$ cat src/rtl/perf_counter_bank.sv
// -----------------------------------------------------------------------------
// perf_counter_bank
//
// Bank of CHANNELS independent event counters, WIDTH bits each, for CPU
// performance monitoring (cycles while running, taken branches, jumps,
// syscalls, ...). Each counter either wraps or saturates (SATURATE), keeps
// a sticky overflow flag, and can be copied atomically into a shadow register
// bank. A one-register-deep read port returns the shadow of the selected
// channel to the debug/LED display logic.
//
// Parameters:
//   WIDTH    - counter / shadow / rd_data width
//   CHANNELS - number of channels (1..16)
//   SATURATE - 0: wrap modulo 2^WIDTH, 1: stick at all-ones
//   SELW     - width of rd_sel, 2^SELW >= CHANNELS
//
// Ports:
//   clk      in   1         rising-edge clock
//   clr      in   1         asynchronous active-low reset of all state
//   enable   in   1         CPU run qualifier; counting only while 1
//   events   in   CHANNELS  per-channel event strobes
//   freeze   in   1         holds all counters (snap/read still work)
//   soft_clr in   1         synchronous clear of counters and overflow flags
//   snap     in   1         copy all live counters into the shadow bank
//   rd_sel   in   SELW      channel index for the read port
//   rd_data  out  WIDTH     registered shadow value of the selected channel
//   ovf      out  CHANNELS  sticky per-channel overflow flags
// -----------------------------------------------------------------------------
module perf_counter_bank #(
  parameter int WIDTH    = 32,
  parameter int CHANNELS = 4,
  parameter int SATURATE = 0,
  parameter int SELW     = 4
) (
  input  logic                clk,
  input  logic                clr,
  input  logic                enable,
  input  logic [CHANNELS-1:0] events,
  input  logic                freeze,
  input  logic                soft_clr,
  input  logic                snap,
  input  logic [SELW-1:0]     rd_sel,
  output logic [WIDTH-1:0]    rd_data,
  output logic [CHANNELS-1:0] ovf
);

  logic [WIDTH-1:0]    r_cnt    [CHANNELS];
  logic [WIDTH-1:0]    r_shadow [CHANNELS];
  logic [CHANNELS-1:0] r_ovf;
  logic [WIDTH-1:0]    r_rd_data;

  logic [CHANNELS-1:0] w_inc;
  logic [WIDTH-1:0]    w_next   [CHANNELS];
  logic [CHANNELS-1:0] w_hit;
  logic [WIDTH-1:0]    w_rd_mux;

  // One increment step. Returns {overflow_hit, next_count}. In wrap mode the
  // hit is the carry out of the all-ones -> 0 transition; in saturate mode the
  // count holds at all-ones and every further event re-asserts the hit.
  function automatic logic [WIDTH:0] f_step(input logic [WIDTH-1:0] cnt);
    logic [WIDTH:0] sum;
    sum = {1'b0, cnt} + {{WIDTH{1'b0}}, 1'b1};
    if (SATURATE != 0) begin
      if (&cnt) f_step = {1'b1, cnt};
      else      f_step = {1'b0, sum[WIDTH-1:0]};
    end else begin
      f_step = sum;
    end
  endfunction

  // soft_clr has priority over counting, so it also masks the increment.
  assign w_inc = events & {CHANNELS{enable & ~freeze & ~soft_clr}};

  always_comb begin
    w_hit = '0;
    for (int i = 0; i < CHANNELS; i++) begin
      w_next[i] = '0;
      {w_hit[i], w_next[i]} = f_step(r_cnt[i]);
    end
  end

  // Out-of-range selects read back as zero.
  always_comb begin
    w_rd_mux = '0;
    for (int i = 0; i < CHANNELS; i++) begin
      if (int'(rd_sel) == i) w_rd_mux = r_shadow[i];
    end
  end

  always_ff @(posedge clk or negedge clr) begin
    if (!clr) begin
      for (int i = 0; i < CHANNELS; i++) begin
        r_cnt[i]    <= '0;
        r_shadow[i] <= '0;
      end
      r_ovf     <= '0;
      r_rd_data <= '0;
    end else begin
      for (int i = 0; i < CHANNELS; i++) begin
        if (soft_clr) begin
          r_cnt[i] <= '0;
          r_ovf[i] <= 1'b0;
        end else if (w_inc[i]) begin
          r_cnt[i] <= w_next[i];
          if (w_hit[i]) r_ovf[i] <= 1'b1;
        end
        // Pre-edge counter values: a same-edge increment or soft_clr is not
        // part of the snapshot.
        if (snap) r_shadow[i] <= r_cnt[i];
      end
      r_rd_data <= w_rd_mux;
    end
  end

  assign rd_data = r_rd_data;
  assign ovf     = r_ovf;

endmodule

$ cat config.mk
export PLATFORM = asap7
export DESIGN_NAME = perf_counter_bank
export DESIGN_NICKNAME = d
export VERILOG_FILES = /design/src/rtl/perf_counter_bank.sv
export SDC_FILE = /design/constraint.sdc
export NUM_CORES = 1
export LEC_CHECK = 0
export ABC_AREA = 1
export BUFFER_PORTS_ARGS = -buffer_cell BUFx2_ASAP7_75t_R
export CAP_MARGIN = 5
export CORE_ASPECT_RATIO = 1.75
export CORE_MARGIN = 1.5
export CORE_UTILIZATION = 50
export CORNER = TC
export CTS_BUF_LIST = BUFx4_ASAP7_75t_R
export DETAILED_ROUTE_END_ITERATION = 6
export PLACE_DENSITY = 0.68
export SLEW_MARGIN = 30
export SYNTH_ARGS = -nofsm -noshare
export SYNTH_HDL_FRONTEND = slang
export SYNTH_SLANG_ARGS = --single-unit
$ cat constraint.sdc
# times in ps, capacitances in fF
create_clock -name clk -period 390 [get_ports clk]
set_input_delay 39 -clock clk [delete_from_list [all_inputs] [get_ports clk]]
set_output_delay 39 -clock clk [all_outputs]
set_load 0.5 [all_outputs]
# Yosys cells after proc, flatten, opt, wreduce, memory -nomap -nowiden

Index checks and enable logic that the tools add are counted.
Widths: inputs -> output; s select.

Bits in registers: 292
Input bits: 14
Output and inout port bits: 36
Word-level logic and storage cells: 62

Add/subtract/negate cells: 4
Equality and inequality tests: 3
Multiplexer cells: 24
Bitwise operators: 5
Reduce and logical (&&, ||, !) cells: 13

Operators by type and width:

| kind                  | number |
|---|---|
| $mux 32               | 12 |
| $add 32x1->33 const B | 4 |
| $reduce_bool 2->1     | 8 |
| $mux 1                | 12 |
| $eq 4x3->1 const B    | 2 |
| $reduce_and 2->1      | 4 |
| $and 4x4->4           | 1 |
| $eq 4x2->1 const B    | 1 |
| $logic_not 4->1       | 1 |
| $and 1x1->1           | 2 |
| $not 1->1             | 2 |

# Depth between registers and ports, before layout

Gate-level depths: netlist of the first run.

Depth in word-level cells: 6
Depth in mapped cells: 9
Gate-level depth less buffers: 8

# Worst setup path before layout of the first run

OpenSTA, ideal clock, no wires.

Path type: reg2reg
Start: register r_cnt[36] (netlist bit)
End: register r_cnt[63] (netlist bit)
Setup time: 22.2 ps
Arrival: 233.4 ps
Required time: 367.8 ps
Setup slack: 134.3 ps
Cell stages (with the launch flop): 9
Buffers on the path: 0
Clock period less this slack: 255.7 ps
Path through: DFFASRHQNx1 > NOR2x1 > NAND2x1 > NOR2x2 > NAND2x1 > INVx1 > NAND2x1 > AOI21x1 > NOR2x1

Longest elaborated chain between the ends: 3

RTL lines:

| element                         | line | text |
|---|---|---|
| start, declared                 | 47   | `logic [WIDTH-1:0] r_cnt [CHANNELS];` |
| start signal, assigned by index | 104  | `r_cnt[i] <= w_next[i];` |
| $add 32x1->33                   | 62   | `sum = {1'b0, cnt} + {{WIDTH{1'b0}}, 1'b1};` |
| $mux 32                         | 103  | `end else if (w_inc[i]) begin` |
| $mux 32                         | 100  | `if (soft_clr) begin` |

Every way passes these cells. The select of a mux whose other input is x is not followed.
A chain may end at the register's enable or synchronous reset.

# Final worst setup path of the first run

Start: register r_cnt[97] (netlist bit)
End: register r_cnt[110] (netlist bit)

The elaborated chain is that of the path after synthesis.

==> impl_metrics.json, run 1 <==
{
  "dieArea_um2": 647.5,
  "dp_hpwl_um": 4312,
  "ys_seq_elements": 292,
  "cp.required_ps": 469,
  "port_buffers": 49,
  "drt_iter0_markers": 325,
  "fin_skew_ps": 6.957,
  "max_stage_delay_ps": 72,
  "rr_endpoint": "r_cnt[110]",
  "setup_viol": 0,
  "syn_avg_cell_area_um2": 0.1329,
  "netlist_instances": 1878,
  "rows": 109,
  "leakage_uw": 0.1763,
  "cts.clk_slew.worst_paths_ps": 20,
  "cts_hold_buf": 9,
  "viasPerCell": 6.683,
  "clockPowerShare_pct": 50.7,
  "diodes": 0,
  "register_area_um2": 110.7,
  "cp_data_arrival_time_ps": 370,
  "wire_per_inst_um": 2.282,
  "critical_path_buf_inv_count": 1,
  "yosys_warnings": 1,
  "critPathLaunch": "r_cnt[97]",
  "yosysTopAreaCellShare_pct": 44.35,
  "clock_sinks": 292,
  "synth.area.top_cells": "DFFASRHQNx1, NOR2x1, NAND2x1",
  "start_kind": "flop",
  "gr-usage-m2_pct": 22.28,
  "crit_end": "r_cnt[110]",
  "max_freq_ghz": 3.440,
  "worst_slew_margin_rel_pct": 50.22,
  "switching_power_uw": 418.1,
  "gp_congestion": 0.5827,
  "netSwitchingFraction_pct": 32.72,
  "synth_ff_type": "DFFASRHQNx1",
  "crit_fanout": 5,
  "drc": 0,
  "synthToLayoutAreaGrowth_pct": 11.51,
  "maxSlewViolCount": 0,
  "layoutNonFillerInstCount": 2485,
  "grt_util_m4_pct": 1.654,
  "synth_cell_types": 30,
  "period_minus_slack_ps": 290.7,
  "fp.dieH_um": 32.56,
  "multiInputGateArea_um2": 121.0,
  "r2r_slack_ps": 99,
  "fillers": 2780,
  "hold_viol_final": 0,
  "p_int_uw": 859.5,
  "ant_nets": 0,
  "rsz0062_at_grt": "false",
  "grt_pass1_wl_um": 8564,
  "seq_area_frac_synth_pct": 44.35,
  "cts_tree": "done",
  "clockRootBuffer": "BUFx4",
  "pwr-share-comb_pct": 9.3,
  "cts_htree_levels": 2,
  "drtPass1Iterations": 4,
  "core_um2": 495.8,
  "reg2reg_from": "r_cnt[97]",
  "worstPathCellList": "NOR2x1 -> NAND2x1 -> NOR2x2 -> NAND2x2 -> INVx3 -> NAND2x2 -> NOR2x1 -> NOR2x2",
  "finalCoreUtilization_pct": 56.13,
  "cts_buffers": 47,
  "critical_path.slowest_cell": "DFFASRHQNx1",
  "async_reset_ff_share_pct": 100.0,
  "grt_use_m3_pct": 24.70,
  "powerDensity_nw_per_um2": 4591,
  "synth_area_um2": 249.6,
  "ios": 50,
  "nets": 2247,
  "grt-busiest-layer": "M3",
  "post-cts-setup-buffer-count": 0,
  "grt_pass1_vias": 15420,
  "placed_cells": 2392,
  "hp-class": "input pin to flop",
  "routed-via-count": 16610,
  "initial_core_util_pct": 50.34,
  "clk_path_buf_depth": 3,
  "period_share_pct": 74.53,
  "ir_worst_vdd_v": 0.001625,
  "crit_path_end_kind": "flop",
  "clk-insertion-delay-late_ps": 100,
  "grt_use_total_pct": 10.57,
  "synth_most_common_cell": "NOR2x1",
  "fin_area_um2": 278.3,
  "drt_wl_total_um": 5671,
  "path_class": "flop to flop",
  "synth_top_cell_by_area": "DFFASRHQNx1",
  "grt_overflow": 0,
  "path_depth": 8,
  "crit_family": "simple AND/OR/NAND/NOR gates",
  "synthTopCellsByCount": "NOR2x1, DFFASRHQNx1, INVx1",
  "drive_above_1_share_pct": 16.10,
  "status": "complete, no violations",
  "grt_max_degree": 72,
  "placed_area_um2": 269.6,
  "worst_pin_slew_ps": 159.3,
  "cap_violations": 0,
  "r2r.worst_path.cells": 8,
  "p_seq_share_pct": 40.0,
  "fp.dieW_um": 19.89,
  "setup_tns_ps": 0
}
==> routing by layer <==
layer	up-vias	wire length [um]
M3	815	3205
M4	102	459
M5	0	143
M7	-	0
M1	6267	-
M2	9423	1864
M6	0	0
==> power by group through the flow <==
stage | Sequential (uW) | Clock (uW) | Combinational [uW]
after floorplan | 525 | 0 | 84.7
after global placement | 526 | 0 | 115
after detailed placement | 526 | 0 | 115
after CTS | 511 | 655 | 118
after global routing | 511 | 690 | 126
final | 511 | 648 | 119
==> worst register-to-register path: cells and delay by family, from the launching register on <==
family | cells | stage delay [ps]
DFF | 1 | 72
buffers and inverters | 1 | 17
and+or+nand+nor | 7 | 181
==> flip-flops by register name (all words and copies together), names as in the netlist <==
signal    count
ovf           4
r_cnt       128
r_shadow    128
rd_data      32
==> worst min-delay path by stage <==
stage / endpoint / startpoint / slack [ps] / cells after the start
after floorplan: ovf[0] / clr / 18 / 0
after global placement: r_shadow[87] / clr / 58 / 1
after detailed placement: r_shadow[87] / clr / 57 / 1
after CTS: r_cnt[108] / clr / 3 / 4
after global routing: r_cnt[96] / freeze / 3 / 5
final: r_cnt[96] / freeze / 10 / 5
==> cells in the final DEF (no fill, tap or decap), drive strengths merged, types with 46 or more instances in the layout <==
cell type and n:
AND2 108, DFFASRHQN 292, OAI21 60, OA21 56
NAND3 60, INV 298, AO21 122, NOR2 426
BUF 152, AND3 46, TIEHI 292, NAND2 211
==> kinds of logic after synthesis <==
logic type                after synthesis  share of synthesized area [%]
buffers and inverters                 352                          7.156
and+or+nand+nor                       920                          35.31
AOI/OAI and AO/OA                     310                          12.98
DFF                                   292                          44.35
xor gates and xnor gates                3                         0.1928
other                                   1                        0.01752
==> final cells by class <==
class | count | area share [%]
clock inverter | 13 | 0.2776
tie | 292 | 4.589
inverter | 285 | 4.510
multi-input combinational | 1233 | 43.48
timing repair buffer | 82 | 2.525
clock buffer | 70 | 2.567
sequential | 292 | 39.77
tap | 218 | 2.284
==> stage by stage <==
step | worst slack, ps | total power, uW | hold slack (ps)
2_1_floorplan | 134.3 | 609.9 | 17.84
3_3_place_gp | 89.09 | 640.2 | 57.71
3_5_place_dp | 87.79 | 640.8 | 57.13
4_1_cts | 100.0 | 1284 | 2.762
5_1_grt | 90.14 | 1327 | 2.973
6_report | 99.31 | 1278 | 10.00
Power figures use the tool's default switching activity.
==> inputs of run 2 (changes only) <==
--- a/config.mk
+++ b/config.mk
@@ -5,7 +5,7 @@
 export SDC_FILE = /design/constraint.sdc
 export NUM_CORES = 1
 export LEC_CHECK = 0
-export ABC_AREA = 1
+export ABC_AREA = 0
 export BUFFER_PORTS_ARGS = -buffer_cell BUFx2_ASAP7_75t_R
 export CAP_MARGIN = 5
 export CORE_ASPECT_RATIO = 1.75
@@ -14,7 +14,7 @@
 export CORNER = TC
 export CTS_BUF_LIST = BUFx4_ASAP7_75t_R
 export DETAILED_ROUTE_END_ITERATION = 6
-export PLACE_DENSITY = 0.68
+export PLACE_DENSITY = 0.69
 export SLEW_MARGIN = 30
 export SYNTH_ARGS = -nofsm -noshare
 export SYNTH_HDL_FRONTEND = slang
==> constraint.sdc (replaced) <==
# times in ps, capacitances in fF
create_clock -name clk -period 290 [get_ports clk]
set_input_delay 29 -clock clk [delete_from_list [all_inputs] [get_ports clk]]
set_output_delay 29 -clock clk [all_outputs]
set_load 0.5 [all_outputs]
==> run 2 against run 1 <==
  * The run now ends with DRC, setup timing unresolved
  * Clock-buffer cell count fell by 1
  * Non-clock buffer count rose by 200
  * Setup slack worse by 120 ps
  * Design area is 5.9% lower
  * Fmax shrank 6.2%
  * Global-route usage about the same
  * Sequential power rose by 63%
  * Largest cell class is now sequential cells
  * Largest power group unchanged
==> impl_metrics.json, run 2 <==
{
  "status": "finished, violations left",
  "violations": "DRC, setup timing",
  "fin_ws_ps": -20.01,
  "grt_use_total_pct": 10.54,
  "placed_area_um2": 248.7,
  "final_cell_mix": "DFFASRHQNx1, TIEHIx1, BUFx3",
  "yosysTopAreaCellShare_pct": 51.38,
  "path_class": "flop to flop",
  "drive_above_1_share_pct": 34.47,
  "rows": 101,
  "hold_viol_final": 0,
  "fp.dieW_um": 18.69,
  "r2r_slack_ps": -20,
  "ys_seq_elements": 292,
  "syn_avg_cell_area_um2": 0.1515,
  "yosys_warnings": 1,
  "cts_buffers": 47,
  "ir_worst_vdd_v": 0.004020,
  "clock_sinks": 292,
  "drt_wl_total_um": 5047,
  "dieArea_um2": 569.3,
  "drtPass1Iterations": 6,
  "clk-insertion-delay-late_ps": 98,
  "grt_pass1_wl_um": 7611,
  "synth_ff_type": "DFFASRHQNx1",
  "hp-class": "input pin to flop",
  "powerDensity_nw_per_um2": 7317,
  "clk_path_buf_depth": 3,
  "leakage_uw": 0.1978,
  "grt-busiest-layer": "M3",
  "worst_slew_margin_rel_pct": 43.68,
  "reg2reg_from": "r_cnt[34]",
  "nets": 1972,
  "drt_iter0_markers": 293,
  "start_kind": "flop",
  "setup_viol": 50,
  "grt_pass1_vias": 13870,
  "finalCoreUtilization_pct": 61.30,
  "gr-usage-m2_pct": 21.56,
  "grt_max_degree": 64,
  "r2r.worst_path.cells": 6,
  "clockRootBuffer": "BUFx4",
  "ant_nets": 0,
  "grt_util_m4_pct": 1.378,
  "maxSlewViolCount": 0,
  "worst_pin_slew_ps": 180.2,
  "period_minus_slack_ps": 310.0,
  "initial_core_util_pct": 50.45,
  "setup_tns_ps": -438.0,
  "cts_tree": "done",
  "grt_use_m3_pct": 24.83,
  "gp_congestion": 0.6024,
  "rr_endpoint": "r_cnt[43]",
  "crit_end": "r_cnt[43]",
  "synthTopCellsByCount": "DFFASRHQNx1, INVx1, NAND2x1",
  "rsz0062_at_grt": "true",
  "viasPerCell": 6.938,
  "synthToLayoutAreaGrowth_pct": 21.51,
  "diodes": 0,
  "cp.required_ps": 369,
  "period_share_pct": 106.9,
  "dp_hpwl_um": 3661,
  "max_freq_ghz": 3.226,
  "drc": 1,
  "netlist_instances": 1422,
  "fin_skew_ps": 7.542,
  "fp.dieH_um": 30.46,
  "fillers": 2270,
  "synth_most_common_cell": "DFFASRHQNx1",
  "cap_violations": 0,
  "synth_area_um2": 215.4,
  "cts_htree_levels": 2,
  "ios": 50,
  "crit_fanout": 9,
  "fin_area_um2": 261.8,
  "port_buffers": 49,
  "routed-via-count": 15230,
  "crit_path_end_kind": "flop",
  "synth_cell_types": 28,
  "async_reset_ff_share_pct": 100.0,
  "synth_top_cell_by_area": "DFFASRHQNx1",
  "cp_data_arrival_time_ps": 389,
  "wire_per_inst_um": 2.299,
  "grt_overflow": 0,
  "critPathLaunch": "r_cnt[34]",
  "core_um2": 427.0,
  "cts.clk_slew.worst_paths_ps": 19,
  "seq_area_frac_synth_pct": 51.38,
  "synth.area.top_cells": "DFFASRHQNx1, OA21x2, NAND2x1"
}
-- run 2: power by group --
group | switching [uW] | total (uW) | internal (uW)
sequential | 25.1 | 831 | 806
clock | 427 | 859 | 433
combinational | 144 | 225 | 81.0
total | 596 | 1920 | 1320
-- run 2: logic make-up (layout without fill, tap and decap cells) --
family | after synthesis | count (layout) | synth area share [%]
other | 1 | 292 | 0.02030
buffers and inverters | 275 | 554 | 6.856
flip-flops | 292 | 292 | 51.38
XOR/XNOR | 70 | 70 | 5.211
AO/OA/AOI/OAI | 250 | 250 | 13.47
AND/OR/NAND/NOR | 534 | 535 | 23.06
-- run 2: worst min path at each step --
stage / from / to / slack (ps) / depth (start not counted)
6_report: soft_clr / ovf[1] / 9 / 4
2_1_floorplan: clr / ovf[0] / 8 / 0
4_1_cts: clr / r_shadow[93] / 1 / 5
5_1_grt: soft_clr / ovf[1] / 4 / 4
3_5_place_dp: clr / r_cnt[92] / 43 / 1
3_3_place_gp: clr / r_cnt[92] / 42 / 1
-- run 2: what timing repair did --
| action | 4_1_cts | 5_1_grt |
|---|---|---|
| endpoints found under the setup margin | 60 | 69 |
| setup buffers | 18 | 11 |
| resized for setup | 9 | 10 |
| pin swaps | 49 | 31 |
| endpoints found under the hold margin | 172 | 4 |
| hold buffers | 16 | 1 |
| cloned | 1 | 1 |
-- run 2: routing by layer --
metal / wire length (um) / part of all wire (%)
M7: 0 / 0
M6: 0 / 0
M5: 195 / 3.9
M4: 395 / 7.8
M3: 2891 / 57
M2: 1565 / 31
-- run 2: critical path, cell delays in order (launching register included) --
cell and delay [ps]:
DFFASRHQNx1 63, OR4x1 45, OR4x1 49, BUFx3 33
OR5x1 50, XOR2x2 35, AND2x2 19
-- run 2: area by class of cell --
type / count / area (um^2) / area share (%)
well taps: 202 / 5.890 / 2.250
multi-input cells: 855 / 90.83 / 34.70
repair buffers: 282 / 25.44 / 9.719
clock inverters: 15 / 0.8748 / 0.3342
flip-flops and latches: 292 / 110.7 / 42.28
tie cells: 292 / 12.77 / 4.879
inverters: 188 / 8.238 / 3.147
clock buffers: 69 / 7.042 / 2.690
-- run 2: metrics by stage --
stage / setup WS (ps) / total power, uW / hold slack [ps] / std cells
global route: -22.61 / 1989 / 4.482 / 2195
global placement: -19.89 / 1069 / 42.28 / 2063
detailed placement: -22.15 / 1072 / 42.60 / 2063
floorplan: -35.23 / 1005 / 7.837 / 1713
CTS: -19.48 / 1929 / 1.459 / 2182
finish: -20.01 / 1916 / 8.583 / 2195
==> inputs of run 3 (changes only) <==
--- a/config.mk
+++ b/config.mk
@@ -14,7 +14,9 @@
 export CORNER = TC
 export CTS_BUF_LIST = BUFx4_ASAP7_75t_R
 export DETAILED_ROUTE_END_ITERATION = 6
+export MAX_ROUTING_LAYER = M5
 export PLACE_DENSITY = 0.69
+export SETUP_SLACK_MARGIN = 50.0
 export SLEW_MARGIN = 30
 export SYNTH_ARGS = -nofsm -noshare
 export SYNTH_HDL_FRONTEND = slang
==> run 3 against run 2 <==
  * The flow finishes with violations (setup timing)
  * Largest cell class unchanged
  * Clock skew down 1.4 ps
  * Register-to-register slack lost 12 ps
  * Fmax shrank 3.7%
  * Routed wire length grew 1.8%
  * Via count increased by 2.8%
==> impl_metrics.json, run 3 (same netlist as run 2, synthesis figures left out) <==
{
  "switching_power_uw": 583.6,
  "layoutNonFillerInstCount": 2205,
  "critical_path.slowest_cell": "DFFASRHQNx1",
  "drive_above_1_share_pct": 35.10,
  "setup_viol": 71,
  "rr_endpoint": "r_cnt[59]",
  "clk_path_buf_depth": 3,
  "status": "finished, violations left",
  "synthToLayoutAreaGrowth_pct": 22.74,
  "fillers": 2261,
  "critical_path_buf_inv_count": 1,
  "drt_wl_total_um": 5139,
  "dieArea_um2": 569.3,
  "clockRootBuffer": "BUFx4",
  "hold_path_depth": 4,
  "clk-insertion-delay-late_ps": 98,
  "wire_per_inst_um": 2.331,
  "crit_path_end_kind": "flop",
  "powerDensity_nw_per_um2": 6974,
  "ir_worst_vdd_v": 0.003837,
  "worstPathCellList": "OR4x1 -> OR4x1 -> BUFx6f -> OR5x1 -> XOR2x2 -> AND2x2",
  "ios": 50,
  "routed-via-count": 15660,
  "max_freq_ghz": 3.107,
  "max_stage_delay_ps": 65,
  "start_kind": "flop",
  "wl_m2_um": 1615,
  "drt_iter0_markers": 429,
  "core_um2": 427.0,
  "hp-class": "input pin to flop",
  "fin_ws_ps": -31.89,
  "pwr-share-comb_pct": 12.4,
  "p_int_uw": 1260,
  "grt_max_degree": 67,
  "placed_cells": 2056,
  "dp_hpwl_um": 3634,
  "violations": "setup timing",
  "whs_ps": 4.837,
  "p_seq_share_pct": 45.1,
  "leakage_uw": 0.2061,
  "port_buffers": 49,
  "grt_overflow": 0,
  "rsz0062_at_grt": "true",
  "rows": 101,
  "crit_family": "simple AND/OR/NAND/NOR gates",
  "fin_skew_ps": 6.187,
  "gp_congestion": 0.6490,
  "reg2reg_from": "r_cnt[34]",
  "r2r_slack_ps": -32,
  "cts_htree_levels": 2,
  "clockPowerShare_pct": 42.5,
  "final_cell_mix": "DFFASRHQNx1, TIEHIx1, BUFx3",
  "ant_nets": 0,
  "cts.clk_slew.worst_paths_ps": 19,
  "grt_use_total_pct": 13.96,
  "cp_common_cell": "OR4x1",
  "period_minus_slack_ps": 321.9,
  "diodes": 0,
  "hold_viol_final": 0,
  "crit_fanout": 5,
  "holdCritStartpoint": "soft_clr",
  "pre_cts_slack_ps": -22.49,
  "cp_data_arrival_time_ps": 400,
  "fp.dieW_um": 18.69,
  "drtPass1Iterations": 4,
  "grt_pass1_vias": 14180,
  "worst_pin_slew_ps": 127.6,
  "worst_slew_margin_rel_pct": 60.14,
  "cts_tree": "done",
  "netSwitchingFraction_pct": 31.65,
  "r2r.worst_path.cells": 6,
  "min_to": "r_cnt[24]",
  "fp.dieH_um": 30.46,
  "cp.required_ps": 368,
  "grt_pass1_wl_um": 7766,
  "nets": 1999,
  "drc": 0,
  "clock_sinks": 292,
  "cts_buffers": 47,
  "viasPerCell": 7.100,
  "wl_m4_um": 474,
  "cap_violations": 0,
  "maxSlewViolCount": 0,
  "wl_m3_um": 2884,
  "path_class": "flop to flop",
  "initial_core_util_pct": 50.45,
  "period_share_pct": 111.0
}
==> run 3: area by class of cell <==
class | count | area (um^2) | area share (%)
tie | 292 | 12.77 | 4.830
inverter | 188 | 8.238 | 3.115
clock buffer | 60 | 6.124 | 2.316
tap | 202 | 5.890 | 2.228
clock inverter | 7 | 0.4082 | 0.1544
timing repair buffer | 308 | 28.85 | 10.91
sequential | 292 | 110.7 | 41.86
multi-input combinational | 856 | 91.45 | 34.58
==> run 3: power by group through the flow <==
stage / Clock (uW) / Sequential [uW] / Combinational, uW
4_1_cts: 788 / 832 / 227
3_3_place_gp: 0 / 851 / 219
6_report: 783 / 832 / 229
2_1_floorplan: 0 / 847 / 158
5_1_grt: 831 / 833 / 242
3_5_place_dp: 0 / 852 / 220
==> run 3: metrics by stage <==
stage	total power [uW]	util, %	setup TNS (ps)	area [um^2]
CTS	1847	61.22	-589.8	261.4
floorplan	1005	-	-829.1	229.0
global route	1906	61.92	-1173	264.4
global placement	1070	58.24	-431.1	248.7
detailed placement	1072	58.24	-594.9	248.7
finish	1844	61.92	-799.9	264.4
==> run 3: worst max path at each step <==
| stage | start | end | depth (start not counted) |
|---|---|---|---|
| floorplan | r_cnt[0] | r_cnt[30] | 6 |
| global placement | r_cnt[35] | r_cnt[58] | 6 |
| detailed placement | r_cnt[34] | r_cnt[62] | 6 |
| CTS | r_cnt[34] | r_cnt[62] | 6 |
| global route | r_cnt[3] | ovf[3] | 6 |
| finish | r_cnt[34] | r_cnt[59] | 6 |
==> run 3: metal layers <==
layer | vias up | global-route usage [%] | share of wire (%)
M1 | 5612 | - | -
M2 | 8926 | 22.28 | 31
M3 | 984 | 24.84 | 56
M4 | 133 | 1.867 | 9.2
M5 | 0 | 2.644 | 3.2
M6 | 0 | - | 0
M7 | - | - | 0
==> run 3: repair_timing <==
item | 4_1_cts | 5_1_grt
gates cloned | 4 | 0
endpoints found under the hold margin | 121 | 0
hold buffers | 15 | 0
pin swaps | 83 | 43
setup buffers | 37 | 26
endpoints found under the setup margin | 112 | 119
==> run 3: worst reg2reg max path: stages, from the launching register on <==
cell	delay (ps)
DFFASRHQNx1	65
OR4x1	45
OR4x1	53
BUFx6f	28
OR5x1	52
XOR2x2	40
AND2x2	19
